--- config.mk ---
export PLATFORM = ihp-sg13g2
export DESIGN_NAME = spi_master_tx
export DESIGN_NICKNAME = d
export VERILOG_FILES = /design/src/rtl/spi_master_tx.sv
export SDC_FILE = /design/constraint.sdc
export NUM_CORES = 1
export LEC_CHECK = 0
export BUFFER_PORTS_ARGS = -buffer_cell sg13g2_buf_2
export CORE_UTILIZATION = 40
export CTS_CLUSTER_SIZE = 5
export DETAILED_ROUTE_END_ITERATION = 10
export PLACE_DENSITY_LB_ADDON = 0.12
export SLEW_MARGIN = 20
export SYNTH_ARGS = -nofsm -noshare
export SYNTH_HDL_FRONTEND = slang
export SYNTH_SLANG_ARGS = --single-unit
--- constraint.sdc ---
create_clock -name clk -period 2.1 [get_ports clk]
set_input_delay 0.42 -clock clk [delete_from_list [all_inputs] [get_ports clk]]
set_output_delay 0.42 -clock clk [all_outputs]
set_load 0.05 [all_outputs]
--- src/rtl/spi_master_tx.sv ---
// spi_master_tx: 12-bit SPI transmit master, LSB first.
// Accepts a word via a ready/newd handshake, generates a free-running
// sync_clock from clk, drives CS/MOSI only on sync_clock falling edges so
// they are stable at every slave rising edge, and holds CS high for
// GAP_CYC sync_clock periods between frames so the slave can re-arm.
// Optional feature macro: SPI_TX_FRAME_CNT_EN adds a 16-bit frame counter.

module spi_master_tx #(
    parameter int CLK_DIV = 4,
    parameter int GAP_CYC = 2
) (
    input  logic        clk,
    input  logic        rst_n,
    input  logic        newd,
    input  logic [11:0] din,
    output logic        ready,
    output logic        sync_clock,
    output logic        CS,
    output logic        MOSI,
    output logic        tx_done
`ifdef SPI_TX_FRAME_CNT_EN
    ,
    output logic [15:0] frame_cnt
`endif
);

    localparam int DIV_W = (CLK_DIV > 1) ? $clog2(CLK_DIV) : 1;
    localparam int GAP_W = (GAP_CYC > 1) ? $clog2(GAP_CYC) : 1;
    localparam logic [DIV_W-1:0] DIV_LAST = DIV_W'(CLK_DIV - 1);
    localparam logic [GAP_W-1:0] GAP_LAST = GAP_W'(GAP_CYC - 1);

    localparam logic [2:0] IDLE  = 3'd0;
    localparam logic [2:0] ARM   = 3'd1;
    localparam logic [2:0] SETUP = 3'd2;
    localparam logic [2:0] SHIFT = 3'd3;
    localparam logic [2:0] GAP   = 3'd4;

    logic [DIV_W-1:0] div_cnt;
    logic [GAP_W-1:0] gap_cnt;
    logic [3:0]       bit_cnt;
    logic [11:0]      shreg;
    logic [2:0]       state;
    logic             toggle;
    logic             fall_ev;

    // The toggle cycle of sync_clock; when it is currently high this is the
    // cycle in which the slave's falling edge is produced.
    assign toggle  = (div_cnt == DIV_LAST);
    assign fall_ev = toggle && sync_clock;

    // Free-running divider: sync_clock toggles every CLK_DIV clk cycles in all states.
    always_ff @(posedge clk or negedge rst_n) begin
        if (!rst_n) begin
            div_cnt    <= '0;
            sync_clock <= 1'b0;
        end else if (toggle) begin
            div_cnt    <= '0;
            sync_clock <= ~sync_clock;
        end else begin
            div_cnt    <= div_cnt + 1'b1;
        end
    end

    // Frame sequencer: every CS/MOSI update happens on a fall_ev cycle.
    always_ff @(posedge clk or negedge rst_n) begin
        if (!rst_n) begin
            state   <= IDLE;
            shreg   <= '0;
            bit_cnt <= '0;
            gap_cnt <= '0;
            CS      <= 1'b1;
            MOSI    <= 1'b0;
            ready   <= 1'b1;
            tx_done <= 1'b0;
        end else begin
            tx_done <= 1'b0;
            case (state)
                IDLE: begin
                    if (newd && ready) begin
                        shreg <= din;
                        ready <= 1'b0;
                        state <= ARM;
                    end
                end
                ARM: begin
                    if (fall_ev) begin
                        CS    <= 1'b0;
                        state <= SETUP;
                    end
                end
                SETUP: begin
                    if (fall_ev) begin
                        MOSI    <= shreg[0];
                        shreg   <= {1'b0, shreg[11:1]};
                        bit_cnt <= 4'd1;
                        state   <= SHIFT;
                    end
                end
                SHIFT: begin
                    if (fall_ev) begin
                        if (bit_cnt == 4'd12) begin
                            CS      <= 1'b1;
                            MOSI    <= 1'b0;
                            tx_done <= 1'b1;
                            gap_cnt <= '0;
                            state   <= GAP;
                        end else begin
                            MOSI    <= shreg[0];
                            shreg   <= {1'b0, shreg[11:1]};
                            bit_cnt <= bit_cnt + 4'd1;
                        end
                    end
                end
                GAP: begin
                    if (fall_ev) begin
                        if (gap_cnt == GAP_LAST) begin
                            ready <= 1'b1;
                            state <= IDLE;
                        end else begin
                            gap_cnt <= gap_cnt + 1'b1;
                        end
                    end
                end
                default: begin
                    state <= IDLE;
                    CS    <= 1'b1;
                    MOSI  <= 1'b0;
                    ready <= 1'b1;
                end
            endcase
        end
    end

`ifdef SPI_TX_FRAME_CNT_EN
    // Completed-frame counter; wraps naturally, aborted frames never pulse tx_done.
    always_ff @(posedge clk or negedge rst_n) begin
        if (!rst_n) begin
            frame_cnt <= '0;
        end else if (tx_done) begin
            frame_cnt <= frame_cnt + 16'd1;
        end
    end
`endif

endmodule

==> results of run 1 <==
## metrics by stage
| stage | total power [mW] | hold WS, ns | std cells |
|---|---|---|---|
| 6_report | 0.890 | 0.312 | 155 |
| 5_1_grt | 0.914 | 0.331 | 155 |
| 4_1_cts | 0.897 | 0.318 | 155 |
| 3_5_place_dp | 0.704 | 0.303 | 149 |
| 3_3_place_gp | 0.704 | 0.293 | 149 |
| 2_1_floorplan | 0.688 | 0.276 | 127 |
## flip-flops by register name, indices dropped and copies added (netlist names)
| register | flops |
|---|---|
| CS | 1 |
| MOSI | 1 |
| bit_cnt | 4 |
| div_cnt | 2 |
| gap_cnt | 1 |
| ready | 1 |
| shreg | 12 |
| state | 3 |
| sync_clock | 1 |
| tx_done | 1 |
## power breakdown
part | internal (mW) | total [mW] | switching (mW)
Combinational | 0.00839 | 0.0178 | 0.00942
Clock | 0.0895 | 0.195 | 0.105
Sequential | 0.677 | 0.677 | 0
## critical path, stage by stage (launching register included)
cell and delay [ns]:
dfrbpq_1 0.24, nand3_1 0.29, nor2_2 0.22, a22oi_1 0.24, buf_1 0.24, mux2_1 0.18
## layer usage
layer / up-vias / global-route usage [%] / part of all wire [%]
Metal5: - / 0 / 0.49
Metal2: 423 / 10.2 / 54
Metal3: 6 / 7.45 / 45
Metal4: 2 / 0 / 0.23
Metal1: 526 / - / -
## cell type report
type	instances	area share, %
clock buffers	5	2.66
clock inverters	1	0.200
inverters	9	1.80
multi-input cells	85	38.0
flip-flops and latches	27	48.6
repair buffers	28	8.73
## how the worst max path moves through the flow
stage	from	to	depth (start not counted)
finish	div_cnt[0]$_DFF_PN0_	shreg[6]$_DFFE_PN0P_	5
global route	div_cnt[0]$_DFF_PN0_	shreg[6]$_DFFE_PN0P_	5
CTS	div_cnt[0]$_DFF_PN0_	shreg[8]$_DFFE_PN0P_	5
detailed placement	newd	shreg[11]$_DFFE_PN0P_	6
global placement	newd	shreg[8]$_DFFE_PN0P_	6
floorplan	sync_clock$_DFFE_PN0P_	shreg[10]$_DFFE_PN0P_	6
## logic make-up (layout without fill, tap and decap cells)
family / after synthesis / after routing / synth area share [%]
XOR/XNOR: 2 / 2 / 1.17
buffers and inverters: 15 / 43 / 4.83
AND/OR/NAND/NOR: 39 / 39 / 14.6
multiplexers: 25 / 25 / 18.3
flip-flops: 27 / 27 / 53.4
AO/OA/AOI/OAI: 19 / 19 / 7.68
## cell usage in the layout (no fill, tap or decap)
cell,count
a221oi_1,2
nand3_1,4
o21ai_1,10
a21oi_1,4
buf_1,9
nor2_2,1
nor2b_1,3
buf_4,5
and2_1,4
nor3_1,1
dfrbpq_1,27
nor2_1,8
nand4_1,2
xnor2_1,1
buf_2,19
nand2_1,5
xor2_1,1
nand2b_2,1
or2_1,1
mux2_1,25
and3_1,1
nor4_1,4
and4_1,2
a22oi_1,2
a21o_1,1
nand2b_1,2
inv_1,10
==> summary.md, run 1 <==
| Metric | Value |
|---|---|
| Input/output buffers | `19` |
| Sequential cell area fraction in the yosys report | `53.4%` |
| Post-DP HPWL | `2890 um` |
| Global route overflow | `0` |
| P&R area growth vs syn | `9.88%` |
| CTS tree | `done` |
| Hold Path Depth | `2` |
| Synthesized flop and latch total | `27` |
| Placed Area | `2650 um2` |
| Setup Skew | `0.00424 ns` |
| VDD IR-drop max | `0.00201 V` |
| Row count | `20` |
| Yosys cell types | `28` |
| Antenna cell count | `0` |
| CTS Buf Count | `5` |
| Sink Count | `27` |
| Initial drt markers | `39` |
| Metal2 WL | `2100 um` |
| Power density cells | `327 nW/um2` |
| Vias in the first global route | `1022` |
| Top post-synthesis cells by count | `dfrbpq_1, mux2_1, o21ai_1` |
| R2R depth | `5` |
| Core area | `5910 um2` |
| Final worst slack | `0.588 ns` |
| WL Metal4 | `9 um` |
| Post-synthesis net count | `142` |
| Routed wl Metal3 | `1730 um` |
| Top-count cell post-synth | `dfrbpq_1` |
| First-pass GRT wire length | `6110 um` |
| Setup TNS | `0 ns` |
| Max-fanout violation count | `0` |
| Status | `finished clean` |
| FF+latch area | `1320 um2` |
| H-tree depth | `2` |
| Die ar. | `12900 um2` |
| Final Hold Fails | `0` |
| Fraction of layout cells with a size suffix above 1 | `16.8%` |
| Tap cells | `0` |
| Critical Path Sink Type | `flop` |
| Post-CTS setup buffers | `0` |
| Worst-skew pair later-pin latency | `0.19 ns` |
| Area share of the leading cell type in the synthesized netlist | `53.4%` |
| FMAX | `661 MHz` |
| Period utilisation layout | `72.0%` |
| Final nets | `171` |
| Avg WL per Cell | `24.9 um` |
| Final min period | `1.51 ns` |
| Initial Util | `41.9%` |
| Worst r2r src | `div_cnt[0]$_DFF_PN0_` |
| Post-Syn Instances | `127` |
| Remaining antenna violation count after routing | `0` |
| Arr. time, crit path | `1.59 ns` |
| Worst relative slew slack | `88.1%` |
| Post-Syn Area | `2480 um2` |
| YS warnings | `1` |
| CP Max Fanout | `8` |
| Remaining DRCs | `0` |
| Final slew viol count | `0` |
| LEAKAGE | `210 nW` |
| Count of final setup violators | `0` |
| Reg clk slew, reported paths | `0.05 ns` |
| Worst R2R Setup Slack | `0.59 ns` |
| Placement Setup Slack | `0.591 ns` |
| Hold path startpoint | `ready$_DFFE_PN1P_` |
| Die Y | `114 um` |
| Worst setup SP type | `flop` |
| GP Congestion | `0.449` |
| PostCTS Resize Cnt | `0` |
| Initial antenna violation count | `0` |
| Worst-Margin Slew | `0.298 ns` |
| Max Root-Sink Buffers | `2` |
| Hold EP | `ready$_DFFE_PN1P_` |
| Top cell type by total area after synthesis | `dfrbpq_1` |
| Req. time, crit path | `2.18 ns` |
| Multi-input gate area | `1040 um2` |
| Post-synth top flop | `dfrbpq_1` |
| Post-CTS Hold Buffers | `0` |
| Root Buffer | `buf_4` |
| Total track usage | `4.34%` |
| DR pass1 iterations | `4` |
| Worst min path class | `flop to flop` |
| # IOs | `20` |
| Vias | `957` |
| Post-Route WL | `3850 um` |
| Vias per cell | `6.17` |
| Synth area leaders | `dfrbpq_1, mux2_1, o21ai_1` |
| Filler cells | `361` |
| R2r endpoint | `shreg[6]$_DFFE_PN0P_` |
| Finished Cell Area | `2720 um2` |
| Kind of critical path | `flop to flop` |
| Die Width | `114 um` |
| RSZ-0062 raised after global routing | `no` |
| Final core occ | `46.0%` |
| Largest net degree at the start of global routing | `9` |
| Max-cap viol count | `0` |
| Synth Area per Inst | `19.5 um2` |
Power figures use the tool's default switching activity.
==> run 2, diff against run 1 <==
clock period = 1.41 ns   (was 2.1 ns; I/O delays follow)
==> run 2 against run 1 <==
  * Largest power group unchanged
  * Register-to-register slack got worse by 0.35 ns
  * Combinational power rose by 49%
  * Via count down 0.42%
  * Die area unchanged
  * Critical path depth unchanged
  * Sequential share of layout area shrank 0.67 points
  * Clock skew fell by 0.0032 ns
  * Setup slack worse by 0.35 ns
  * Hold slack lost 0.0032 ns
  * Global-route usage increased by 0.17 points
  * Clock power is 52% higher
==> summary.md, run 2 (same netlist as run 1, synthesis figures left out) <==
| Metric | Value |
|---|---|
| Crit path launch | `bit_cnt[0]$_DFFE_PN0P_` |
| VDD IR-drop max | `0.00196 V` |
| Multi-input gate area | `1040 um2` |
| Max-cap viol count | `0` |
| # IOs | `20` |
| First-pass GRT wire length | `6310 um` |
| Metal2 track demand over resource | `11.8%` |
| Vias in the first global route | `1053` |
| Switching Power | `0.176 mW` |
| Seq pwr share | `75.7%` |
| Metal4 global-route usage | `0.0750%` |
| Kind of critical path | `flop to flop` |
| Worst-skew pair later-pin latency | `0.20 ns` |
| GP Congestion | `0.448` |
| Worst-Margin Slew | `0.232 ns` |
| Reg with most FFs | `shreg` |
| Sw Ratio | `13.2%` |
| Period utilisation layout | `83.3%` |
| Global route overflow | `0` |
| Count of final setup violators | `0` |
| LEAKAGE | `211 nW` |
| Initial antenna violation count | `0` |
| Fraction of layout cells with a size suffix above 1 | `16.9%` |
| Core area | `5910 um2` |
| Clk pwr share | `22.3%` |
| Vias per cell | `5.96` |
| Worst setup path endpoint | `shreg[8]$_DFFE_PN0P_` |
| Most common cell after layout, fill and taps aside | `dfrbpq_1` |
| Antenna cell count | `0` |
| R2r endpoint | `shreg[8]$_DFFE_PN0P_` |
| Worst min path class | `flop to flop` |
| Remaining antenna violation count after routing | `0` |
| Final worst slack | `0.235 ns` |
| Die ar. | `12900 um2` |
| Max FFs per register | `12` |
| Post-DP HPWL | `2930 um` |
| Setup TNS | `0 ns` |
| Total Power | `1.33 mW` |
| Final min period | `1.17 ns` |
| DR pass1 iterations | `4` |
| Initial Util | `41.9%` |
| Max-fanout violation count | `0` |
| Comb pwr share | `2.0%` |
| Largest net degree at the start of global routing | `9` |
| H-tree depth | `2` |
| Row count | `20` |
| Max Root-Sink Buffers | `2` |
| Total track usage | `4.51%` |
| Global routing's busiest layer | `Metal2` |
| Regs by FF count | `shreg: 12 flops, bit_cnt: 4 flops, state: 3 flops` |
| FMAX | `851 MHz` |
| RSZ-0062 raised after global routing | `no` |
| Tap cells | `0` |
| Critical Path Sink Type | `flop` |
| Die Y | `114 um` |
| Sink Count | `27` |
| Final nets | `176` |
| Initial drt markers | `42` |
| Worst relative slew slack | `90.7%` |
| Most frequent cells in the layout | `dfrbpq_1, mux2_1, buf_2` |
| Arr. time, crit path | `1.26 ns` |
| Vias | `953` |
| Final slew viol count | `0` |
| CTS Buf Count | `5` |
| Worst r2r src | `bit_cnt[0]$_DFFE_PN0P_` |
| Reg clk slew, reported paths | `0.05 ns` |
| Setup Skew | `0.00103 ns` |
| Remaining DRCs | `0` |
| Status | `finished clean` |
| Die Width | `114 um` |
| Final Hold Fails | `0` |
| Power density cells | `482 nW/um2` |
| Metal3 Use GR | `6.77%` |
| Worst setup SP type | `flop` |
| Placement Setup Slack | `0.142 ns` |
| R2R depth | `5` |
| CP Max Fanout | `8` |
| Cell-internal power | `1.15 mW` |
| Req. time, crit path | `1.49 ns` |
| CTS tree | `done` |
| P&R area growth vs syn | `11.4%` |
| Root Buffer | `buf_4` |
| FF+latch area | `1320 um2` |
| Post-Route WL | `3810 um` |
| Filler cells | `347` |
| Avg WL per Cell | `23.8 um` |
| Post-CTS setup buffers | `0` |
| Worst R2R Setup Slack | `0.24 ns` |
| Input/output buffers | `19` |
==> run 2: per-layer routing <==
metal / vias up / wire length, um
Metal1: 534 / -
Metal2: 405 / 2120
Metal3: 14 / 1620
Metal4: 0 / 76
Metal5: - / 0
==> run 2: what timing repair did <==
action,4_1_cts,5_1_grt
endpoints found under the hold margin,0,0
resized for setup,0,1
hold buffers,0,0
setup endpoints to repair,0,3
==> run 2: power groups by stage <==
| stage | registers (mW) | clock network [mW] | logic, mW |
|---|---|---|---|
| 2_1_floorplan | 1.02 | 0 | 0.00220 |
| 3_3_place_gp | 1.02 | 0 | 0.0272 |
| 3_5_place_dp | 1.02 | 0 | 0.0271 |
| 4_1_cts | 1.01 | 0.304 | 0.0273 |
| 5_1_grt | 1.01 | 0.333 | 0.0291 |
| 6_report | 1.01 | 0.296 | 0.0266 |
==> run 2: worst max-delay path, stage by stage (launching register included) <==
cell and delay, ns:
dfrbpq_1 0.24, nor2_1 0.11, nand4_1 0.17, a22oi_1 0.17
buf_2 0.19, mux2_1 0.19
==> run 2: layout make-up <==
cell class | count | share of cell area [%]
multi-input cells | 85 | 37.5
clock buffers | 5 | 2.63
repair buffers | 33 | 9.99
clock inverters | 1 | 0.197
flip-flops and latches | 27 | 47.9
inverters | 9 | 1.77
==> run 2: worst min path at each step <==
stage,endpoint,cells after the start,slack [ns],start
after floorplan,div_cnt[1]$_DFF_PN0_,1,0.28,div_cnt[1]$_DFF_PN0_
after global placement,div_cnt[1]$_DFF_PN0_,1,0.29,div_cnt[1]$_DFF_PN0_
after detailed placement,div_cnt[1]$_DFF_PN0_,1,0.30,div_cnt[1]$_DFF_PN0_
after CTS,div_cnt[1]$_DFF_PN0_,1,0.31,div_cnt[1]$_DFF_PN0_
after global routing,CS$_DFFE_PN1P_,1,0.32,rst_n
final,ready$_DFFE_PN1P_,2,0.31,ready$_DFFE_PN1P_
==> run 2: metrics by stage <==
step	hold WS (ns)	cell area (um2)	instances	utilization (%)
2_1_floorplan	0.276	2480	127	-
3_3_place_gp	0.294	2680	154	45.3
3_5_place_dp	0.299	2680	154	45.3
4_1_cts	0.313	2760	160	46.7
5_1_grt	0.325	2760	160	46.7
6_report	0.309	2760	160	46.7
==> run 3, diff against run 2 <==
ABC_AREA = 1   (was unset)
clock period = 1 ns   (was 1.41 ns; I/O delays follow)
==> run 3 against run 2 <==
  * Cell count grew 51%
  * Maximum frequency grew 25%
  * Largest cell class unchanged
  * Hold slack lost 0.094 ns
  * Sequential power grew 41%
  * Critical path depth grew 3
  * Clock skew grew 0.0046 ns
  * Via count grew 39%
  * Global-route usage grew 0.57 points
  * First-iteration DRC count grew 45%
  * Die area grew 7.8%
  * Clock-buffer cell count is the same
==> summary.md, run 3 <==
| Metric | Value |
|---|---|
| Status | `finished clean` |
| CTS tree | `done` |
| RSZ-0062 raised after global routing | `no` |
| Seq pwr share | `75.6%` |
| Synthesized flop and latch total | `27` |
| Synth Area per Inst | `14.3 um2` |
| Max Root-Sink Buffers | `2` |
| Post-Syn Area | `2760 um2` |
| Compound-Gate Fraction of Synth Area | `8.22%` |
| Comb pwr share | `2.0%` |
| Vias | `1321` |
| Max-cap viol count | `0` |
| DR pass1 iterations | `4` |
| Root Buffer | `buf_4` |
| Final Non-Filler Cells | `241` |
| Final Hold Fails | `0` |
| Arr. time, crit path | `1.02 ns` |
| Total track usage | `5.08%` |
| Filler cells | `408` |
| Req. time, crit path | `1.08 ns` |
| Reg with most FFs | `shreg` |
| Clk pwr share | `22.4%` |
| Crit-path cells | `inv_4 -> nand2_2 -> buf_4 -> buf_1 -> nand2_1 -> o21ai_1 -> nand3_1 -> nand2_2` |
| Worst setup SP type | `flop` |
| Final nets | `257` |
| First-pass GRT wire length | `8040 um` |
| Cell-internal power | `1.63 mW` |
| CP Max Fanout | `7` |
| Total Power | `1.88 mW` |
| Post-Syn Instances | `193` |
| XOR/XNOR Fraction of Synth Area | `1.05%` |
| Area share of the leading cell type in the synthesized netlist | `47.9%` |
| Antenna cell count | `0` |
| Max-fanout violation count | `0` |
| Max FFs per register | `12` |
| # IOs | `20` |
| Largest stage delay, worst path | `0.23 ns` |
| Post-synthesis net count | `208` |
| Final min period | `0.937 ns` |
| Largest family of logic cells by synthesized area | `simple AND/OR/NAND/NOR gates` |
| Crit path launch | `state[2]$_DFFE_PN0P_` |
| Most common cell after layout, fill and taps aside | `nand2_1` |
| Final slew viol count | `0` |
| Switching Power | `0.254 mW` |
| Setup Skew | `0.00563 ns` |
| Count of final setup violators | `0` |
| WL Metal4 | `78 um` |
| CTS Buf Count | `5` |
| Post-DP HPWL | `3830 um` |
| Metal2 WL | `2730 um` |
| Remaining antenna violation count after routing | `0` |
| Most frequent CP cell | `nand2_2` |
| Top cell type by total area after synthesis | `dfrbpq_1` |
| Top-count cell post-synth | `nand2_1` |
| Tap cells | `0` |
| Placed Area | `3050 um2` |
| GP Congestion | `0.454` |
| Row count | `21` |
| Vias per cell | `5.48` |
| Die Y | `118 um` |
| Worst-skew pair later-pin latency | `0.20 ns` |
| Slowest-stage cell, CP | `dfrbpq_2` |
| Kind of critical path | `flop to flop` |
| Input/output buffers | `19` |
| YS warnings | `1` |
| Fraction of layout cells with a size suffix above 1 | `34.9%` |
| Cell count after placement | `229` |
| Yosys cell types | `19` |
| FF+latch area | `1340 um2` |
| Core area | `6550 um2` |
| Initial Util | `42.1%` |
| Remaining DRCs | `0` |
| Worst-Margin Slew | `0.191 ns` |
| Regs by FF count | `shreg: 12 flops, bit_cnt: 4 flops, state: 3 flops` |
| Post-synthesis simple-gate area fraction | `34.9%` |
| Sequential cell area fraction in the yosys report | `47.9%` |
| Routed wl Metal3 | `2110 um` |
| Period utilisation layout | `93.7%` |
| Post-Route WL | `4920 um` |
| FMAX | `1070 MHz` |
| Synth area leaders | `dfrbpq_1, nand2_2, nand2_1` |
| Worst relative slew slack | `92.4%` |
| Worst r2r src | `state[2]$_DFFE_PN0P_` |
| Global route overflow | `0` |
| Die Width | `118 um` |
| P&R area growth vs syn | `17.6%` |
| H-tree depth | `2` |
| Post-synth top flop | `dfrbpq_1` |
| VDD IR-drop max | `0.00360 V` |
| Vias in the first global route | `1364` |
| Power density cells | `581 nW/um2` |
| Mux share of post-synthesis cell area | `0%` |
| Largest net degree at the start of global routing | `9` |
| Sw Ratio | `13.5%` |
| Sink Count | `27` |
| Reg clk slew, reported paths | `0.05 ns` |
| Finished Cell Area | `3240 um2` |
| Critical Path Sink Type | `flop` |
| Worst min path class | `input pin to async pin` |
| Most frequent cells in the layout | `nand2_1, nand2_2, buf_2` |
| Initial antenna violation count | `0` |
| Die ar. | `13900 um2` |
| Initial drt markers | `61` |
| Post-CTS Hold Buffers | `0` |
| Multi-input gate area | `1250 um2` |
| LEAKAGE | `220 nW` |
| Top post-synthesis cells by count | `nand2_1, nand2_2, dfrbpq_1` |
| Avg WL per Cell | `20.4 um` |
run 3: worst max-delay path: cells and delay by family, from the launching register on:
family | cells | cell delay (ns)
AO/OA/AOI/OAI | 1 | 0.05
buffers and inverters | 3 | 0.27
flip-flops | 1 | 0.23
AND/OR/NAND/NOR | 4 | 0.28
run 3: worst paths after layout:
| path | depth (start not counted) | endpoint | slack (ns) |
|---|---|---|---|
| max reg2reg | 8 | shreg[4]$_DFFE_PN0P_ | 0.06 |
| max in group asynchronous | 2 | tx_done$_DFF_PN0_ | 0.56 |
| min in group clk | 4 | shreg[11]$_DFFE_PN0P_ | 0.25 |
| min reg2reg | 1 | div_cnt[0]$_DFF_PN0_ | 0.27 |
| min | 1 | state[0]$_DFFE_PN0P_ | 0.21 |
| max | 8 | shreg[4]$_DFFE_PN0P_ | 0.06 |
run 3: logic make-up (layout without fill, tap and decap cells):
family | after synthesis | count (layout)
AOI/OAI and AO/OA | 25 | 25
xor gates and xnor gates | 2 | 2
buffers and inverters | 30 | 78
DFF | 27 | 27
and+or+nand+nor | 109 | 109
run 3: power groups by stage:
stage | sequential (mW) | combinational (mW) | clock [mW]
after floorplan | 1.44 | 0.00133 | 0
after global placement | 1.44 | 0.0378 | 0
after detailed placement | 1.44 | 0.0384 | 0
after CTS | 1.42 | 0.0385 | 0.437
after global routing | 1.42 | 0.0421 | 0.478
final | 1.42 | 0.0380 | 0.422
run 3: layer usage:
layer / track usage (%) / vias to the layer above / part of all wire, %
Metal5: 0 / - / 0
Metal4: 0 / 0 / 1.6
Metal3: 7.76 / 13 / 43
Metal2: 13.2 / 577 / 56
Metal1: - / 731 / -
run 3: per-stage QoR:
| step | hold WS [ns] | worst slack (ns) | TNS [ns] | utilization [%] |
|---|---|---|---|---|
| final | 0.214 | 0.0626 | 0 | 49.5 |
| after CTS | 0.216 | 0.00356 | 0 | 48.5 |
| after floorplan | 0.265 | 0.0192 | 0 | - |
| after global routing | 0.210 | 0.00132 | 0 | 49.5 |
| after global placement | 0.277 | -0.0218 | -0.167 | 46.6 |
| after detailed placement | 0.280 | -0.0327 | -0.238 | 46.6 |
run 3: timing repair:
item / in CTS / in global routing
pin swaps: 1 / 5
gates cloned: 0 / 0
gates resized for setup: 2 / 18
setup buffers: 5 / 1
setup endpoints to repair: 13 / 24
run 3: area by class of cell:
cell class | count | share of cell area [%]
Clock buffer | 5 | 2.24
Clock inverter | 1 | 0.168
Multi-Input combinational cell | 136 | 38.5
Timing Repair Buffer | 47 | 13.4
Sequential cell | 27 | 41.2
Inverter | 25 | 4.53
